[src/rtl/tick_arb_pkg.sv]
// rtl/tick_arb_pkg.sv - state encodings, default sizes and rate helper for tick_rate_arbiter
package tick_arb_pkg;

    localparam int DEF_N_REQ     = 4;
    localparam int DEF_CNT_W     = 8;
    localparam int DEF_BURST_W   = 4;
    localparam int DEF_SETTLE_TO = 64;

    localparam logic [2:0] ST_IDLE_ENC    = 3'd0;
    localparam logic [2:0] ST_LOAD_ENC    = 3'd1;
    localparam logic [2:0] ST_SETTLE_ENC  = 3'd2;
    localparam logic [2:0] ST_RUN_ENC     = 3'd3;
    localparam logic [2:0] ST_RELEASE_ENC = 3'd4;

    typedef enum logic [2:0] {
        ST_IDLE    = ST_IDLE_ENC,
        ST_LOAD    = ST_LOAD_ENC,
        ST_SETTLE  = ST_SETTLE_ENC,
        ST_RUN     = ST_RUN_ENC,
        ST_RELEASE = ST_RELEASE_ENC
    } arb_state_e;

    // A divide value (or burst length) of zero is meaningless to the generator; treat it as one.
    function automatic logic [31:0] zero_to_one(input logic [31:0] v);
        return (v == 32'd0) ? 32'd1 : v;
    endfunction

endpackage

[src/rtl/rr_pick.sv]
// rtl/rr_pick.sv - combinational round-robin picker: first requester strictly after rr_ptr
module rr_pick
    import tick_arb_pkg::*;
#(
    parameter int N_REQ = DEF_N_REQ,
    parameter int IDX_W = 2
) (
    input  logic [N_REQ-1:0] req_i,
    input  logic [IDX_W-1:0] rr_ptr_i,
    output logic [N_REQ-1:0] sel_o,
    output logic [IDX_W-1:0] sel_idx_o,
    output logic             valid_o
);

    logic [IDX_W-1:0] cand;

    // Walk the ring starting one past the pointer; the pointer itself is visited last.
    always_comb begin
        sel_o     = '0;
        sel_idx_o = '0;
        valid_o   = 1'b0;
        cand      = '0;
        for (int off = 1; off <= N_REQ; off++) begin
            cand = IDX_W'((int'(rr_ptr_i) + off) % N_REQ);
            if (!valid_o && req_i[cand]) begin
                valid_o     = 1'b1;
                sel_o[cand] = 1'b1;
                sel_idx_o   = cand;
            end
        end
    end

endmodule

[src/rtl/tick_rate_arbiter.sv]
// rtl/tick_rate_arbiter.sv - round-robin owner of a shared tick generator; TICK_ARB_SETTLE_TIMEOUT_EN adds a settle timeout
module tick_rate_arbiter
    import tick_arb_pkg::*;
#(
    parameter int N_REQ     = DEF_N_REQ,
    parameter int CNT_W     = DEF_CNT_W,
    parameter int BURST_W   = DEF_BURST_W,
    parameter int SETTLE_TO = DEF_SETTLE_TO
) (
    input  logic                   clk,
    input  logic                   reset,
    input  logic [N_REQ-1:0]       req,
    input  logic [N_REQ*CNT_W-1:0] rate_in,
    input  logic [BURST_W-1:0]     burst_len,
    input  logic                   gen_stable,
    input  logic                   gen_tick,
    output logic                   gen_enable,
    output logic [CNT_W-1:0]       gen_max_cnt,
    output logic [N_REQ-1:0]       grant,
    output logic [N_REQ-1:0]       client_tick,
    output logic                   busy,
    output logic                   done,
    output logic                   abort
);

    localparam int IDX_W = (N_REQ > 1) ? $clog2(N_REQ) : 1;
    localparam logic [BURST_W-1:0] CNT_ONE = BURST_W'(1);

    arb_state_e         state_q, state_d;
    logic [N_REQ-1:0]   grant_q, grant_d;
    logic [IDX_W-1:0]   owner_q, owner_d;
    logic [IDX_W-1:0]   rr_ptr_q, rr_ptr_d;
    logic [CNT_W-1:0]   max_cnt_q, max_cnt_d;
    logic [BURST_W-1:0] target_q, target_d;
    logic [BURST_W-1:0] cnt_q, cnt_d;
    logic               done_q, done_d;
    logic               abort_q, abort_d;

    logic [N_REQ-1:0]   pick_sel;
    logic [IDX_W-1:0]   pick_idx;
    logic               pick_valid;
    logic [CNT_W-1:0]   rate_sel;
    logic               owner_live;
    logic               tick_ok;
    logic               ticking_state;

`ifdef TICK_ARB_SETTLE_TIMEOUT_EN
    localparam int TO_W = (SETTLE_TO > 1) ? $clog2(SETTLE_TO + 1) : 1;
    localparam logic [TO_W-1:0] TO_LAST = TO_W'(SETTLE_TO - 1);
    localparam logic [TO_W-1:0] TO_ONE  = TO_W'(1);
    logic [TO_W-1:0] to_cnt_q, to_cnt_d;
`else
    logic settle_to_unused;
    assign settle_to_unused = (SETTLE_TO > 0);
`endif

    rr_pick #(
        .N_REQ (N_REQ),
        .IDX_W (IDX_W)
    ) u_rr_pick (
        .req_i     (req),
        .rr_ptr_i  (rr_ptr_q),
        .sel_o     (pick_sel),
        .sel_idx_o (pick_idx),
        .valid_o   (pick_valid)
    );

    // Divide value of the requester the picker would grant this cycle.
    always_comb begin
        rate_sel = '0;
        for (int i = 0; i < N_REQ; i++) begin
            if (pick_idx == IDX_W'(i)) begin
                rate_sel = rate_in[i*CNT_W +: CNT_W];
            end
        end
    end

    // grant_q is the owner one-hot from LOAD through RUN, so this tracks the owner's request only.
    assign owner_live    = |(req & grant_q);
    assign tick_ok       = gen_stable & gen_tick;
    assign ticking_state = (state_q == ST_SETTLE) || (state_q == ST_RUN);

    assign gen_enable  = (state_q == ST_LOAD) || ticking_state;
    assign gen_max_cnt = max_cnt_q;
    assign grant       = grant_q;
    assign client_tick = grant_q & {N_REQ{tick_ok & ticking_state}};
    assign busy        = (state_q != ST_IDLE);
    assign done        = done_q;
    assign abort       = abort_q;

    // Next-state and datapath decisions for the grant lifecycle.
    always_comb begin
        state_d   = state_q;
        grant_d   = grant_q;
        owner_d   = owner_q;
        rr_ptr_d  = rr_ptr_q;
        max_cnt_d = max_cnt_q;
        target_d  = target_q;
        cnt_d     = cnt_q;
        done_d    = 1'b0;
        abort_d   = 1'b0;
`ifdef TICK_ARB_SETTLE_TIMEOUT_EN
        to_cnt_d  = to_cnt_q;
`endif
        case (state_q)
            ST_IDLE: begin
                if (pick_valid) begin
                    grant_d   = pick_sel;
                    owner_d   = pick_idx;
                    max_cnt_d = CNT_W'(zero_to_one(32'(rate_sel)));
                    target_d  = BURST_W'(zero_to_one(32'(burst_len)));
                    cnt_d     = '0;
                    state_d   = ST_LOAD;
                end
            end
            ST_LOAD: begin
`ifdef TICK_ARB_SETTLE_TIMEOUT_EN
                to_cnt_d = '0;
`endif
                if (!owner_live) begin
                    state_d = ST_RELEASE;
                    grant_d = '0;
                    cnt_d   = '0;
                    abort_d = 1'b1;
                end else begin
                    state_d = ST_SETTLE;
                end
            end
            ST_SETTLE: begin
                if (!owner_live) begin
                    state_d = ST_RELEASE;
                    grant_d = '0;
                    cnt_d   = '0;
                    abort_d = 1'b1;
                end else if (gen_stable) begin
                    // The tick that arrives with stable is already forwarded, so it counts here.
                    if (gen_tick && ((cnt_q + CNT_ONE) == target_q)) begin
                        cnt_d   = cnt_q + CNT_ONE;
                        state_d = ST_RELEASE;
                        grant_d = '0;
                        done_d  = 1'b1;
                    end else begin
                        if (gen_tick) begin
                            cnt_d = cnt_q + CNT_ONE;
                        end
                        state_d = ST_RUN;
                    end
                end
`ifdef TICK_ARB_SETTLE_TIMEOUT_EN
                else if (to_cnt_q == TO_LAST) begin
                    state_d = ST_RELEASE;
                    grant_d = '0;
                    cnt_d   = '0;
                    abort_d = 1'b1;
                end else begin
                    to_cnt_d = to_cnt_q + TO_ONE;
                end
`endif
            end
            ST_RUN: begin
                if (!owner_live) begin
                    state_d = ST_RELEASE;
                    grant_d = '0;
                    cnt_d   = '0;
                    abort_d = 1'b1;
                end else if (tick_ok) begin
                    cnt_d = cnt_q + CNT_ONE;
                    if ((cnt_q + CNT_ONE) == target_q) begin
                        state_d = ST_RELEASE;
                        grant_d = '0;
                        done_d  = 1'b1;
                    end
                end
            end
            ST_RELEASE: begin
                rr_ptr_d = owner_q;
                state_d  = ST_IDLE;
            end
            default: begin
                state_d = ST_IDLE;
                grant_d = '0;
            end
        endcase
    end

    // State and datapath registers; rr_ptr starts at the last slot so requester 0 wins first.
    always_ff @(posedge clk) begin
        if (reset) begin
            state_q   <= ST_IDLE;
            grant_q   <= '0;
            owner_q   <= '0;
            rr_ptr_q  <= IDX_W'(N_REQ - 1);
            max_cnt_q <= CNT_W'(1);
            target_q  <= '0;
            cnt_q     <= '0;
            done_q    <= 1'b0;
            abort_q   <= 1'b0;
        end else begin
            state_q   <= state_d;
            grant_q   <= grant_d;
            owner_q   <= owner_d;
            rr_ptr_q  <= rr_ptr_d;
            max_cnt_q <= max_cnt_d;
            target_q  <= target_d;
            cnt_q     <= cnt_d;
            done_q    <= done_d;
            abort_q   <= abort_d;
        end
    end

`ifdef TICK_ARB_SETTLE_TIMEOUT_EN
    // Cycles spent in SETTLE without the generator reporting stable.
    always_ff @(posedge clk) begin
        if (reset) begin
            to_cnt_q <= '0;
        end else begin
            to_cnt_q <= to_cnt_d;
        end
    end
`endif

endmodule

[config.mk]
export PLATFORM = asap7
export DESIGN_NAME = tick_rate_arbiter
export DESIGN_NICKNAME = d
export VERILOG_FILES = /design/src/rtl/tick_arb_pkg.sv /design/src/rtl/rr_pick.sv /design/src/rtl/tick_rate_arbiter.sv
export SDC_FILE = /design/constraint.sdc
export NUM_CORES = 1
export LEC_CHECK = 0
export ABC_CLOCK_PERIOD_IN_PS = 240
export BUFFER_PORTS_ARGS = -buffer_cell BUFx4_ASAP7_75t_R
export CAP_MARGIN = 25
export CORE_MARGIN = 3
export CORE_UTILIZATION = 48
export CORNER = BC
export DETAILED_ROUTE_END_ITERATION = 10
export PLACE_DENSITY = 0.78
export SLEW_MARGIN = 20
export SYNTH_ARGS = -nofsm -noshare
export SYNTH_HDL_FRONTEND = slang
export SYNTH_SLANG_ARGS = --single-unit
[constraint.sdc]
# times in ps, capacitances in fF
create_clock -name clk -period 240 [get_ports clk]
set_input_delay 60 -clock clk [delete_from_list [all_inputs] [get_ports clk]]
set_output_delay 60 -clock clk [all_outputs]
set_load 1 [all_outputs]
# == Yosys cells after proc, flatten, opt, wreduce, memory -nomap -nowiden ==
# Index checks and enable logic that the tools add are counted.
# word_totals
out_inout_bits,20
reg_bits,29
# classes
n_bitwise,9
mux,68
n_eq_ne,15
n_reduce_logical,26
order_cmp,8
add_sub_neg,5
# op_table
operator,count
$mux 4,20
$mux 8,5
$mux 3,8
$pmux 4 s5,1
$mux 1,19
$pmux 4 s4,1
$lt 2x3->1 const B,4
$or 4x4->4,3
$pmux 3 s4,1
$and 4x4->4,2
$bmux 1 s2,4
$demux 1 s2,4
$ge 2x1->1 const B,4
$logic_and 1x1->1,8
$logic_not 8->1,1
$mux 2,4
$reduce_and 7->1,1
$eq 3x2->1 const B,2
$ne 3x2->1 const B,2
$ne 3x3->1 const B,2
$reduce_and 6->1,1
$add 2x1->2 const B,2
$add 2x2->2 const B,2
$add 4x1->4 const B,1
other kinds (22),29

# == Logic depth before layout (Yosys ltp) ==
# Gate-level depths: netlist (run 1).
# depth
depth_word,20
depth_mapped,10
ltp_nobuf,7

# == By module ==
# From an unflattened synthesis (run 1), not the netlist that was laid out.
# hier_totals
hier_cells,270
hier_area_um2,31.143
# by_module_without_submodules
module,seq_area_each_um2,area_each_um2,cells_each,instances
tick_rate_arbiter,8.456,27.717,236,1
rr_pick,0.000,3.426,34,1

# == Worst setup path before layout (run 1) ==
# Ideal clock, no wire load.
# synth_timing
path_kind,input-to-reg
from,input req[3]
to,register max_cnt_q[0] (netlist: gen_max_cnt[0])
setup_ps,15.4
arrival_time_ps,231.1
path_stages,9
n_path_buf,2
slack_ps,-6.5
cell_sequence,BUFx6f AOI21x1 AOI221x1 BUFx6f AND2x4 OR3x1 AO22x1 OR4x1 AOI21x1
# synth_between
elab_chain_len,19
# synth_lines
element,line,rtl
start: declaration,tick_rate_arbiter.sv:12,"input logic [N_REQ-1:0] req,"
$bmux 1 s2,rr_pick.sv:25,if (!valid_o && req_i[cand]) begin
$mux 1 (implied by the code),rr_pick.sv:25,
$mux 1,rr_pick.sv:25,
$logic_not 1->1,rr_pick.sv:25,
$logic_and 1x1->1,rr_pick.sv:25,
$mux 1,rr_pick.sv:25,
$logic_not 1->1,rr_pick.sv:25,
$logic_and 1x1->1,rr_pick.sv:25,
$mux 1,rr_pick.sv:25,
$logic_not 1->1,rr_pick.sv:25,
$logic_and 1x1->1,rr_pick.sv:25,
$mux 2,rr_pick.sv:25,
$logic_not 2->1,tick_rate_arbiter.sv:72,if (pick_idx == IDX_W'(i)) begin
$mux 8 (4 in a row),tick_rate_arbiter.sv:72,
$logic_not 8->1,tick_arb_pkg.sv:25,return (v == 32'd0) ? 32'd1 : v;
$mux 8,tick_arb_pkg.sv:25,
end signal: assignment,tick_rate_arbiter.sv:203,max_cnt_q <= max_cnt_d;
end: declaration,tick_rate_arbiter.sv:33,"logic [CNT_W-1:0] max_cnt_q, max_cnt_d;"
# Parallel ways exist; a longest one is shown, timed or not. The select of a mux whose other input is x is not followed.
# A chain may end at the register's enable or synchronous reset.

# == Worst setup path after layout (run 1) ==
# layout_timing
from,register state_q[1]
to,output client_tick[3]
# layout_between
elab_chain_len,4
# layout_lines
element,line,rtl
start: declaration,tick_rate_arbiter.sv:29,"arb_state_e state_q, state_d;"
start signal: assignment,tick_rate_arbiter.sv:199,state_q <= state_d;
$eq 3x2->1,tick_rate_arbiter.sv:81,assign ticking_state = (state_q == ST_SETTLE) || (state_q == ST_RUN);
$logic_or 1x1->1 *,tick_rate_arbiter.sv:81,
$and 1x1->1 *,tick_rate_arbiter.sv:86,assign client_tick = grant_q & {N_REQ{tick_ok & ticking_state}};
$and 4x4->4 *,tick_rate_arbiter.sv:86,
end: declaration,tick_rate_arbiter.sv:20,"output logic [N_REQ-1:0] client_tick,"
# Mark *: on every way between the ends. The rest lies on a longest branch, timed or not.

==> flow_summary.ini, run 1 <==
[clock_tree]
cts_sinks = 29
clk_latency_ps = 36
h-tree-depth = 2
cts-hold-fix-buffers = 0
clockBufferDepth = 2
cts_tree = built
numCtsBuffers = 5
clockRootBuffer = BUFx2
clkSlewWorstSetupHoldPaths_ps = 21

[sta]
period_needed_ps = 232
worst_slack_ps = 8.01
slew_headroom = 0.752
finalHoldViolCount = 0
rsz0062_at_grt = no
finalCritPeriodShare = 0.967
maxSlewViolCount = 0
setup_viol_count_final = 0
max_slew.worst_pin.slew_ps = 79.3
finalClockSkew_ps = 2.47
holdWs_ps = 35.1
max_freq_mhz = 4310

[worst_setup_path]
required_ps = 180
crit_fanout = 7
critPathLaunchType = flip-flop
arrival_ps = 172
critPathKind = flip-flop to primary output
crit_path_end_kind = primary output

[pwr]
leakagePower_nw = 26.7
ir_drop_mv = 4.54
finalPower_mw = 0.705
powerDensity_nw_per_um2 = 18300

[placed_design]
routabilityCongestion = 0.538
dp_hpwl_um = 648
dpl-instance-area_um2 = 37.4
port_buffers = 63
place_ws_ps = -11.2

[yosys]
synthCells = 247
synthSimpleGateAreaFrac = 0.323
ys_async_sr_fraction = 0
synth_fp_nets = 291
yosys.area_share.adder = 0
synth_comb_area_leader = simple AND/OR/NAND/NOR gates
yosysWarnings = 1
synth_compound_area_frac = 0.270
ys_types = 30
ys_seq_area_frac = 0.295
synthXorXnorAreaFrac = 0.0224
synth_area_per_cell_um2 = 0.116
syn_area_um2 = 28.7
ys_ff_latch = 29
synth-main-ff-cell = DFFHQNx1

[detailed_routing]
drtIter0Drc = 95
dr_total_vias = 2499
dr.pass1.iters = 4
drt-total-wl_um = 764
ant_nets = 0
drc = 0
routed_via_density = 6.54
avgRoutedWirePerCell_um = 2.00

[global_routing]
grt_max_degree = 20
grt_pass1_wl_um = 1160
grt_pass1_vias = 2337
grt_overflow = 0
gr-usage-all-layers = 0.0480

[final_layout]
postLayoutCoreUtil = 0.689
drive_gt1_frac = 0.518
syn2layout_area_growth_pct = 34.3
final_cell_mix = 63 x BUFx4, 32 x AND2x2, 30 x INVx1
layout_commonest_cell = BUFx4
fillers = 301
nets = 371
insertedDiodeCount = 0
final_area_um2 = 38.5

[floorplan]
dieArea_um2 = 188
chipWidth_um = 13.7
fp-row-count = 27
die_h_um = 13.7
initial_core_util = 0.513
core-area_um2 = 55.9
pin_count = 64

[run_status]
outcome = completed

[job]
cap_violations = 0

[hold_path]
hold_class = flip-flop to flip-flop
[report_power, final]
part           total [mW]  leakage (nW)  switching, mW  internal, mW
Sequential          0.243          4.64         0.0167         0.227
Clock               0.141         0.620         0.0652        0.0759
Combinational       0.320          21.5          0.140         0.181
[path summary, 6_finish.rpt]
kind	start	end	slack (ps)	cells past startpoint
max	state_q[1]$_SDFFE_PP0P_	client_tick[3]	8	4
max reg2reg	rr_ptr_q[1]$_SDFFE_PP1P_	gen_max_cnt[0]$_SDFFE_PP1P_	17	7
min reg2reg	grant[0]$_SDFFE_PP0P_	grant[0]$_SDFFE_PP0P_	35	1
min	grant[0]$_SDFFE_PP0P_	grant[0]$_SDFFE_PP0P_	35	1
[repair_timing]
item                       4_1_cts  5_1_grt
setup buffers                    0        1
resized for setup                2        1
pin swaps                        0        0
setup endpoints to repair        4        4
[state kept, by name (all words and copies together) (netlist names)]
register and count:
owner_q 2, target_q 4, grant 4, rr_ptr_q 2
cnt_q 4, done 1, gen_max_cnt 8, abort 1
state_q 3
[area by class of cell]
cell class | instances | area, um2 | area share
multi-input cells | 175 | 17.7 | 0.461
inverters | 30 | 1.31 | 0.0341
repair buffers | 86 | 8.56 | 0.222
clock buffers | 8 | 0.831 | 0.0216
flip-flops and latches | 29 | 8.47 | 0.220
well taps | 54 | 1.57 | 0.0409
[critical path: stages (launching register included)]
cell	delay (ps)
DFFHQNx2	52
INVx1	18
AND3x4	27
AND3x1	18
BUFx4	18
[synth_stat cells (2+ instances only)]
library cell	number	area (um2)
AND2x2	32	2.80
AND3x1	12	1.05
AND4x1	3	0.306
AO21x1	16	1.40
AO221x1	4	0.583
AO22x1	4	0.525
AOI21x1	6	0.700
BUFx2	6	0.437
BUFx3	3	0.262
BUFx6f	3	0.437
DFFHQNx1	29	8.46
INVx1	30	1.31
NAND2x1	16	1.40
NOR2x1	6	0.525
OA211x2	21	2.45
OA21x2	10	1.02
OAI21x1	4	0.467
OAI22x1	2	0.292
OR2x2	5	0.437
OR3x1	21	1.84
OR4x1	3	0.306
XNOR2x2	3	0.481
[per-stage QoR]
step	cells	TNS (ps)
after floorplan	247	-6.52
after global placement	373	-9.44
after detailed placement	373	-11.2
after CTS	381	0
after global routing	382	0
final	382	0
[cell families after synthesis]
| kind of cell | Yosys count |
|---|---|
| AOI/OAI and AO/OA | 69 |
| xor gates and xnor gates | 4 |
| buffers and inverters | 43 |
| DFF | 29 |
| and+or+nand+nor | 102 |
[metal layers]
metal,global-route usage,share of wire,routed length (um)
M2,0.0864,0.32,247
M3,0.0888,0.44,334
M4,0.0284,0.13,103
M5,0.0326,0.10,77
M6,0,0,0
M7,0,0,0
No activity file was read; power rests on OpenSTA's default activity.
==> run 2, diff against run 1 <==
--- a/config.mk
+++ b/config.mk
@@ -13,7 +13,8 @@
 export CORNER = BC
 export DETAILED_ROUTE_END_ITERATION = 10
 export PLACE_DENSITY = 0.78
-export SLEW_MARGIN = 20
+export SETUP_SLACK_MARGIN = 10.0
+export SLEW_MARGIN = 30
 export SYNTH_ARGS = -nofsm -noshare
 export SYNTH_HDL_FRONTEND = slang
 export SYNTH_SLANG_ARGS = --single-unit
==> constraint.sdc (replaced) <==
# times in ps, capacitances in fF
create_clock -name clk -period 240 [get_ports clk]
set_input_delay 12 -clock clk [delete_from_list [all_inputs] [get_ports clk]]
set_output_delay 12 -clock clk [all_outputs]
set_load 1 [all_outputs]
==> flow_summary.ini, run 2 (synthesized netlist as in run 1, its figures left out) <==
[worst_setup_path]
cp_slowest_stage_delay_ps = 56
worstReg2RegStart = rr_ptr_q[0]$_SDFFE_PP1P_
timing.rr.end = gen_max_cnt[0]$_SDFFE_PP1P_
crit_cells = 8
crit_path_end_kind = flip-flop
reg2regPathDepth = 8
timing.critical_path.buf_inv = 1
path_delay_family = compound AO/OA/AOI/OAI gates
arrival_ps = 252
setup.worst_path.end = gen_max_cnt[0]$_SDFFE_PP1P_
crit_chain = AOI21x1, AO221x1, BUFx6f, AND2x2, OR3x1, AO22x1, OR4x1, AOI21x1
required_ps = 271
rrSetupSlack_ps = 19
path_common_cell = AOI21x1
critPathLaunchType = flip-flop
critPathKind = flip-flop to flip-flop
crit_path_top_delay_cell = DFFHQNx1
startpoint = rr_ptr_q[0]$_SDFFE_PP1P_
crit_fanout = 18

[floorplan]
chipWidth_um = 13.7
core-area_um2 = 55.9
dieArea_um2 = 188
pin_count = 64
fp-row-count = 27
initial_core_util = 0.513
die_h_um = 13.7

[clock_tree]
ctsResizeCount = 0
cts_tree = built
numCtsBuffers = 5
h-tree-depth = 2
clkSlewWorstSetupHoldPaths_ps = 23
clockRootBuffer = BUFx2
clockBufferDepth = 2
clk_latency_ps = 38
cts_sinks = 29
postCtsSetupRepairBufs = 0

[sta]
slew_headroom = 0.674
period_needed_ps = 221
rsz0062_at_grt = no
max_slew.worst_pin.slew_ps = 104
finalCritPeriodShare = 0.920
max_freq_mhz = 4530
fin_setup_tns_ps = 0
setup_viol_count_final = 0
finalClockSkew_ps = 3.24
maxSlewViolCount = 0
finalHoldViolCount = 0

[placed_design]
dp_hpwl_um = 620
routabilityCongestion = 0.542
dpl-instance-area_um2 = 36.2
port_buffers = 63

[detailed_routing]
drt-m2-wl_um = 253
ant_nets = 0
drtIter0Drc = 36
wl_m3_um = 337
dr_total_vias = 2478
dr.pass1.iters = 4
routed_via_density = 6.63
drc = 0
drt-total-wl_um = 761
avgRoutedWirePerCell_um = 2.03
dr_wl_m4_um = 102

[job]
cap_violations = 0

[final_layout]
final_area_um2 = 37.4
nets = 363
postLayoutCoreUtil = 0.670
largest_reg_flops = 8
insertedDiodeCount = 0
syn2layout_area_growth_pct = 30.6
drive_gt1_frac = 0.500
layout_commonest_cell = BUFx4
final_cell_mix = 63 x BUFx4, 32 x AND2x2, 30 x INVx1

[pwr]
leakagePower_nw = 25.6
swShare = 0.329
ir_drop_mv = 4.16
power.switching_mw = 0.225
pwr-share-clk = 0.195
p_int_mw = 0.457
powerDensity_nw_per_um2 = 18200
power.share.sequential = 0.356
p_comb_frac = 0.450

[run_status]
outcome = completed

[global_routing]
grt_max_degree = 22
grt_overflow = 0
grt_pass1_vias = 2412
grt_pass1_wl_um = 1180
gr-usage-all-layers = 0.0484

[hold_path]
hold_class = primary input to flip-flop
run 2: cell count changes in the layout (fill, tap and decap cells not counted), sizes merged:
cell | previous run | this run
BUF | 94 | 84
INV | 30 | 32
run 2: worst min path at each step:
stage	from	slack [ps]	to	cells past startpoint
2_1_floorplan	burst_len[1]	23	target_q[1]$_SDFFE_PP0P_	1
3_3_place_gp	reset	31	cnt_q[3]$_SDFFE_PP0P_	2
3_5_place_dp	reset	32	cnt_q[3]$_SDFFE_PP0P_	2
4_1_cts	req[0]	5	grant[0]$_SDFFE_PP0P_	4
5_1_grt	req[0]	6	grant[0]$_SDFFE_PP0P_	4
6_report	req[0]	6	grant[0]$_SDFFE_PP0P_	4
run 2: final cells by class:
class                   instances  area [um2]
fillers                       323        18.5
multi-input cells             175        17.6
flip-flops and latches         29        8.46
repair buffers                 78        7.71
well taps                      54        1.57
inverters                      30        1.31
clock buffers                   6       0.598
clock inverters                 2       0.146
run 2: timing repair:
| item | in CTS | in global routing |
|---|---|---|
| setup endpoints to repair | 0 | 0 |
| hold buffers | 6 | 0 |
| hold endpoints to repair | 8 | 0 |
run 2: per-layer routing:
metal  global-route usage  up-vias  part of all wire
M7                      0        -                 0
M6                      0        0                 0
M5                 0.0276        0             0.089
M4                 0.0340       62              0.13
M3                 0.0913      163              0.44
M2                 0.0853     1256              0.33
M1                      -      997                 -
run 2: worst register-to-register path: stages, from the launching register on:
cell and delay (ps):
DFFHQNx1 56, AOI21x1 17, AO221x1 26, BUFx6f 19
AND2x2 19, OR3x1 21, AO22x1 20, OR4x1 28
AOI21x1 8
run 2: through the flow:
stage	power, mW	hold slack [ps]	cells	worst slack (ps)
6_report	0.682	6.02	374	19.2
5_1_grt	0.705	5.97	374	11.8
3_5_place_dp	0.555	31.5	360	19.6
3_3_place_gp	0.553	31.4	360	21.1
2_1_floorplan	0.475	23.1	247	14.6
4_1_cts	0.683	5.44	374	22.6
run 2: power by group through the flow:
stage / combinational (mW) / clock [mW] / sequential, mW
6_report: 0.306 / 0.133 / 0.242
5_1_grt: 0.321 / 0.139 / 0.244
4_1_cts: 0.308 / 0.133 / 0.243
3_5_place_dp: 0.305 / 0 / 0.250
3_3_place_gp: 0.303 / 0 / 0.250
2_1_floorplan: 0.226 / 0 / 0.249
==> run 3, diff against run 2 <==
--- a/config.mk
+++ b/config.mk
@@ -13,6 +13,7 @@
 export CORNER = BC
 export DETAILED_ROUTE_END_ITERATION = 10
 export PLACE_DENSITY = 0.78
+export RECOVER_POWER = 100
 export SETUP_SLACK_MARGIN = 10.0
 export SLEW_MARGIN = 30
 export SYNTH_ARGS = -nofsm -noshare
==> flow_summary.ini, run 3 (synthesized netlist as in run 1, its figures left out) <==
[pwr]
powerDensity_nw_per_um2 = 18200
ir_drop_mv = 4.16
p_comb_frac = 0.448
swShare = 0.330
p_int_mw = 0.456
leakagePower_nw = 25.4
power.switching_mw = 0.224
finalPower_mw = 0.680
power.share.sequential = 0.356
pwr-share-clk = 0.195

[placed_design]
port_buffers = 63
post-place-cells = 360
routabilityCongestion = 0.542
dp_hpwl_um = 620

[sta]
setup_viol_count_final = 0
finalClockSkew_ps = 3.24
max_slew.worst_pin.slew_ps = 104
finalHoldViolCount = 0
finalCritPeriodShare = 0.920
period_needed_ps = 221
max_freq_mhz = 4530
fin_setup_tns_ps = 0
rsz0062_at_grt = no
maxSlewViolCount = 0
slew_headroom = 0.674

[floorplan]
fp-row-count = 27
dieArea_um2 = 188
core-area_um2 = 55.9
chipWidth_um = 13.7
initial_core_util = 0.513
die_h_um = 13.7
pin_count = 64

[detailed_routing]
drt-total-wl_um = 761
ant_nets = 0
drc = 0
dr.pass1.iters = 4
avgRoutedWirePerCell_um = 2.03
dr_total_vias = 2477
drtIter0Drc = 37
routed_via_density = 6.62

[clock_tree]
cts_tree = built
numCtsBuffers = 5
clockBufferDepth = 2
cts_sinks = 29
ctsResizeCount = 0
clockRootBuffer = BUFx2
clkSlewWorstSetupHoldPaths_ps = 23
h-tree-depth = 2
clk_latency_ps = 38

[final_layout]
drive_gt1_frac = 0.497
seq_area_um2 = 8.46
insertedDiodeCount = 0
largest_reg_flops = 8
nets = 363
layout_commonest_cell = BUFx4
final_cell_mix = 63 x BUFx4, 32 x AND2x2, 30 x INVx1
syn2layout_area_growth_pct = 30.4
multi_input_area_um2 = 17.6
fin_cells = 374
fillers = 327

[global_routing]
grt_overflow = 0
grt_max_degree = 22
grt_pass1_vias = 2412
grt_pass1_wl_um = 1180
gr-usage-all-layers = 0.0484

[worst_setup_path]
cp_slowest_stage_delay_ps = 56
crit_path_end_kind = flip-flop
path_common_cell = AOI21x1
crit_path_top_delay_cell = DFFHQNx1
required_ps = 271
critPathLaunchType = flip-flop
arrival_ps = 252
crit_chain = AOI21x1, AO221x1, BUFx6f, AND2x2, OR3x1, AO22x1, OR4x1, AOI21x1
reg2regPathDepth = 8
crit_fanout = 18
critPathKind = flip-flop to flip-flop

[hold_path]
worstHoldPathCells = 4
hold_class = primary input to flip-flop

[job]
cap_violations = 0

[run_status]
outcome = completed
==> run 3: changes by cell type in the layout (fill, tap and decap cells not counted) <==
| cell | previous run | this run |
|---|---|---|
| AO21x1 | 16 | 17 |
| AO21x2 | 1 | 0 |
| BUFx2 | 11 | 14 |
| BUFx3 | 8 | 5 |
==> run 3: critical path: cells and delay by family (launching register included) <==
family / cells / cell delay (ps)
buffers and inverters: 1 / 18
AND/OR/NAND/NOR: 3 / 66
AO/OA/AOI/OAI: 4 / 71
flip-flops: 1 / 56
==> run 3: path summary, 6_finish.rpt <==
kind | start | end | slack (ps)
setup / recovery | rr_ptr_q[0]$_SDFFE_PP1P_ | gen_max_cnt[0]$_SDFFE_PP1P_ | 19
hold / removal | req[0] | grant[0]$_SDFFE_PP0P_ | 6
setup reg to reg | rr_ptr_q[0]$_SDFFE_PP1P_ | gen_max_cnt[0]$_SDFFE_PP1P_ | 19
hold reg to reg | grant[0]$_SDFFE_PP0P_ | grant[0]$_SDFFE_PP0P_ | 35
==> run 3: repair_timing <==
item,in CTS,in global routing
hold buffers,6,0
endpoints found under the hold margin,8,0
setup buffers,0,0
==> run 3: per-layer routing <==
metal | track usage | wire length [um] | vias to the layer above
M7 | 0 | 0 | -
M6 | 0 | 0 | 0
M5 | 0.0276 | 68 | 0
M4 | 0.0340 | 102 | 62
M3 | 0.0913 | 338 | 159
M2 | 0.0853 | 253 | 1259
M1 | - | - | 997
==> run 3: power groups by stage <==
stage	Clock (mW)	Combinational [mW]	Sequential, mW
floorplan	0	0.226	0.249
global placement	0	0.303	0.250
detailed placement	0	0.305	0.250
CTS	0.133	0.308	0.243
global route	0.139	0.320	0.244
finish	0.133	0.305	0.242
==> run 3: area by class of cell <==
cell class,instances,area share
timing repair buffer,78,0.205
inverter,30,0.0351
clock buffer,6,0.0160
tap,54,0.0421
sequential,29,0.226
clock inverter,2,0.00390
multi-input combinational,175,0.471
==> run 3: per-stage QoR <==
| stage | setup slack, ps | util | hold WS [ps] | instance area [um2] |
|---|---|---|---|---|
| 2_1_floorplan | 14.6 | - | 23.1 | 28.6 |
| 3_3_place_gp | 21.1 | 0.648 | 31.4 | 36.2 |
| 3_5_place_dp | 19.6 | 0.648 | 31.5 | 36.2 |
| 4_1_cts | 22.6 | 0.670 | 5.44 | 37.4 |
| 5_1_grt | 11.8 | 0.668 | 5.97 | 37.4 |
| 6_report | 19.1 | 0.668 | 6.02 | 37.4 |
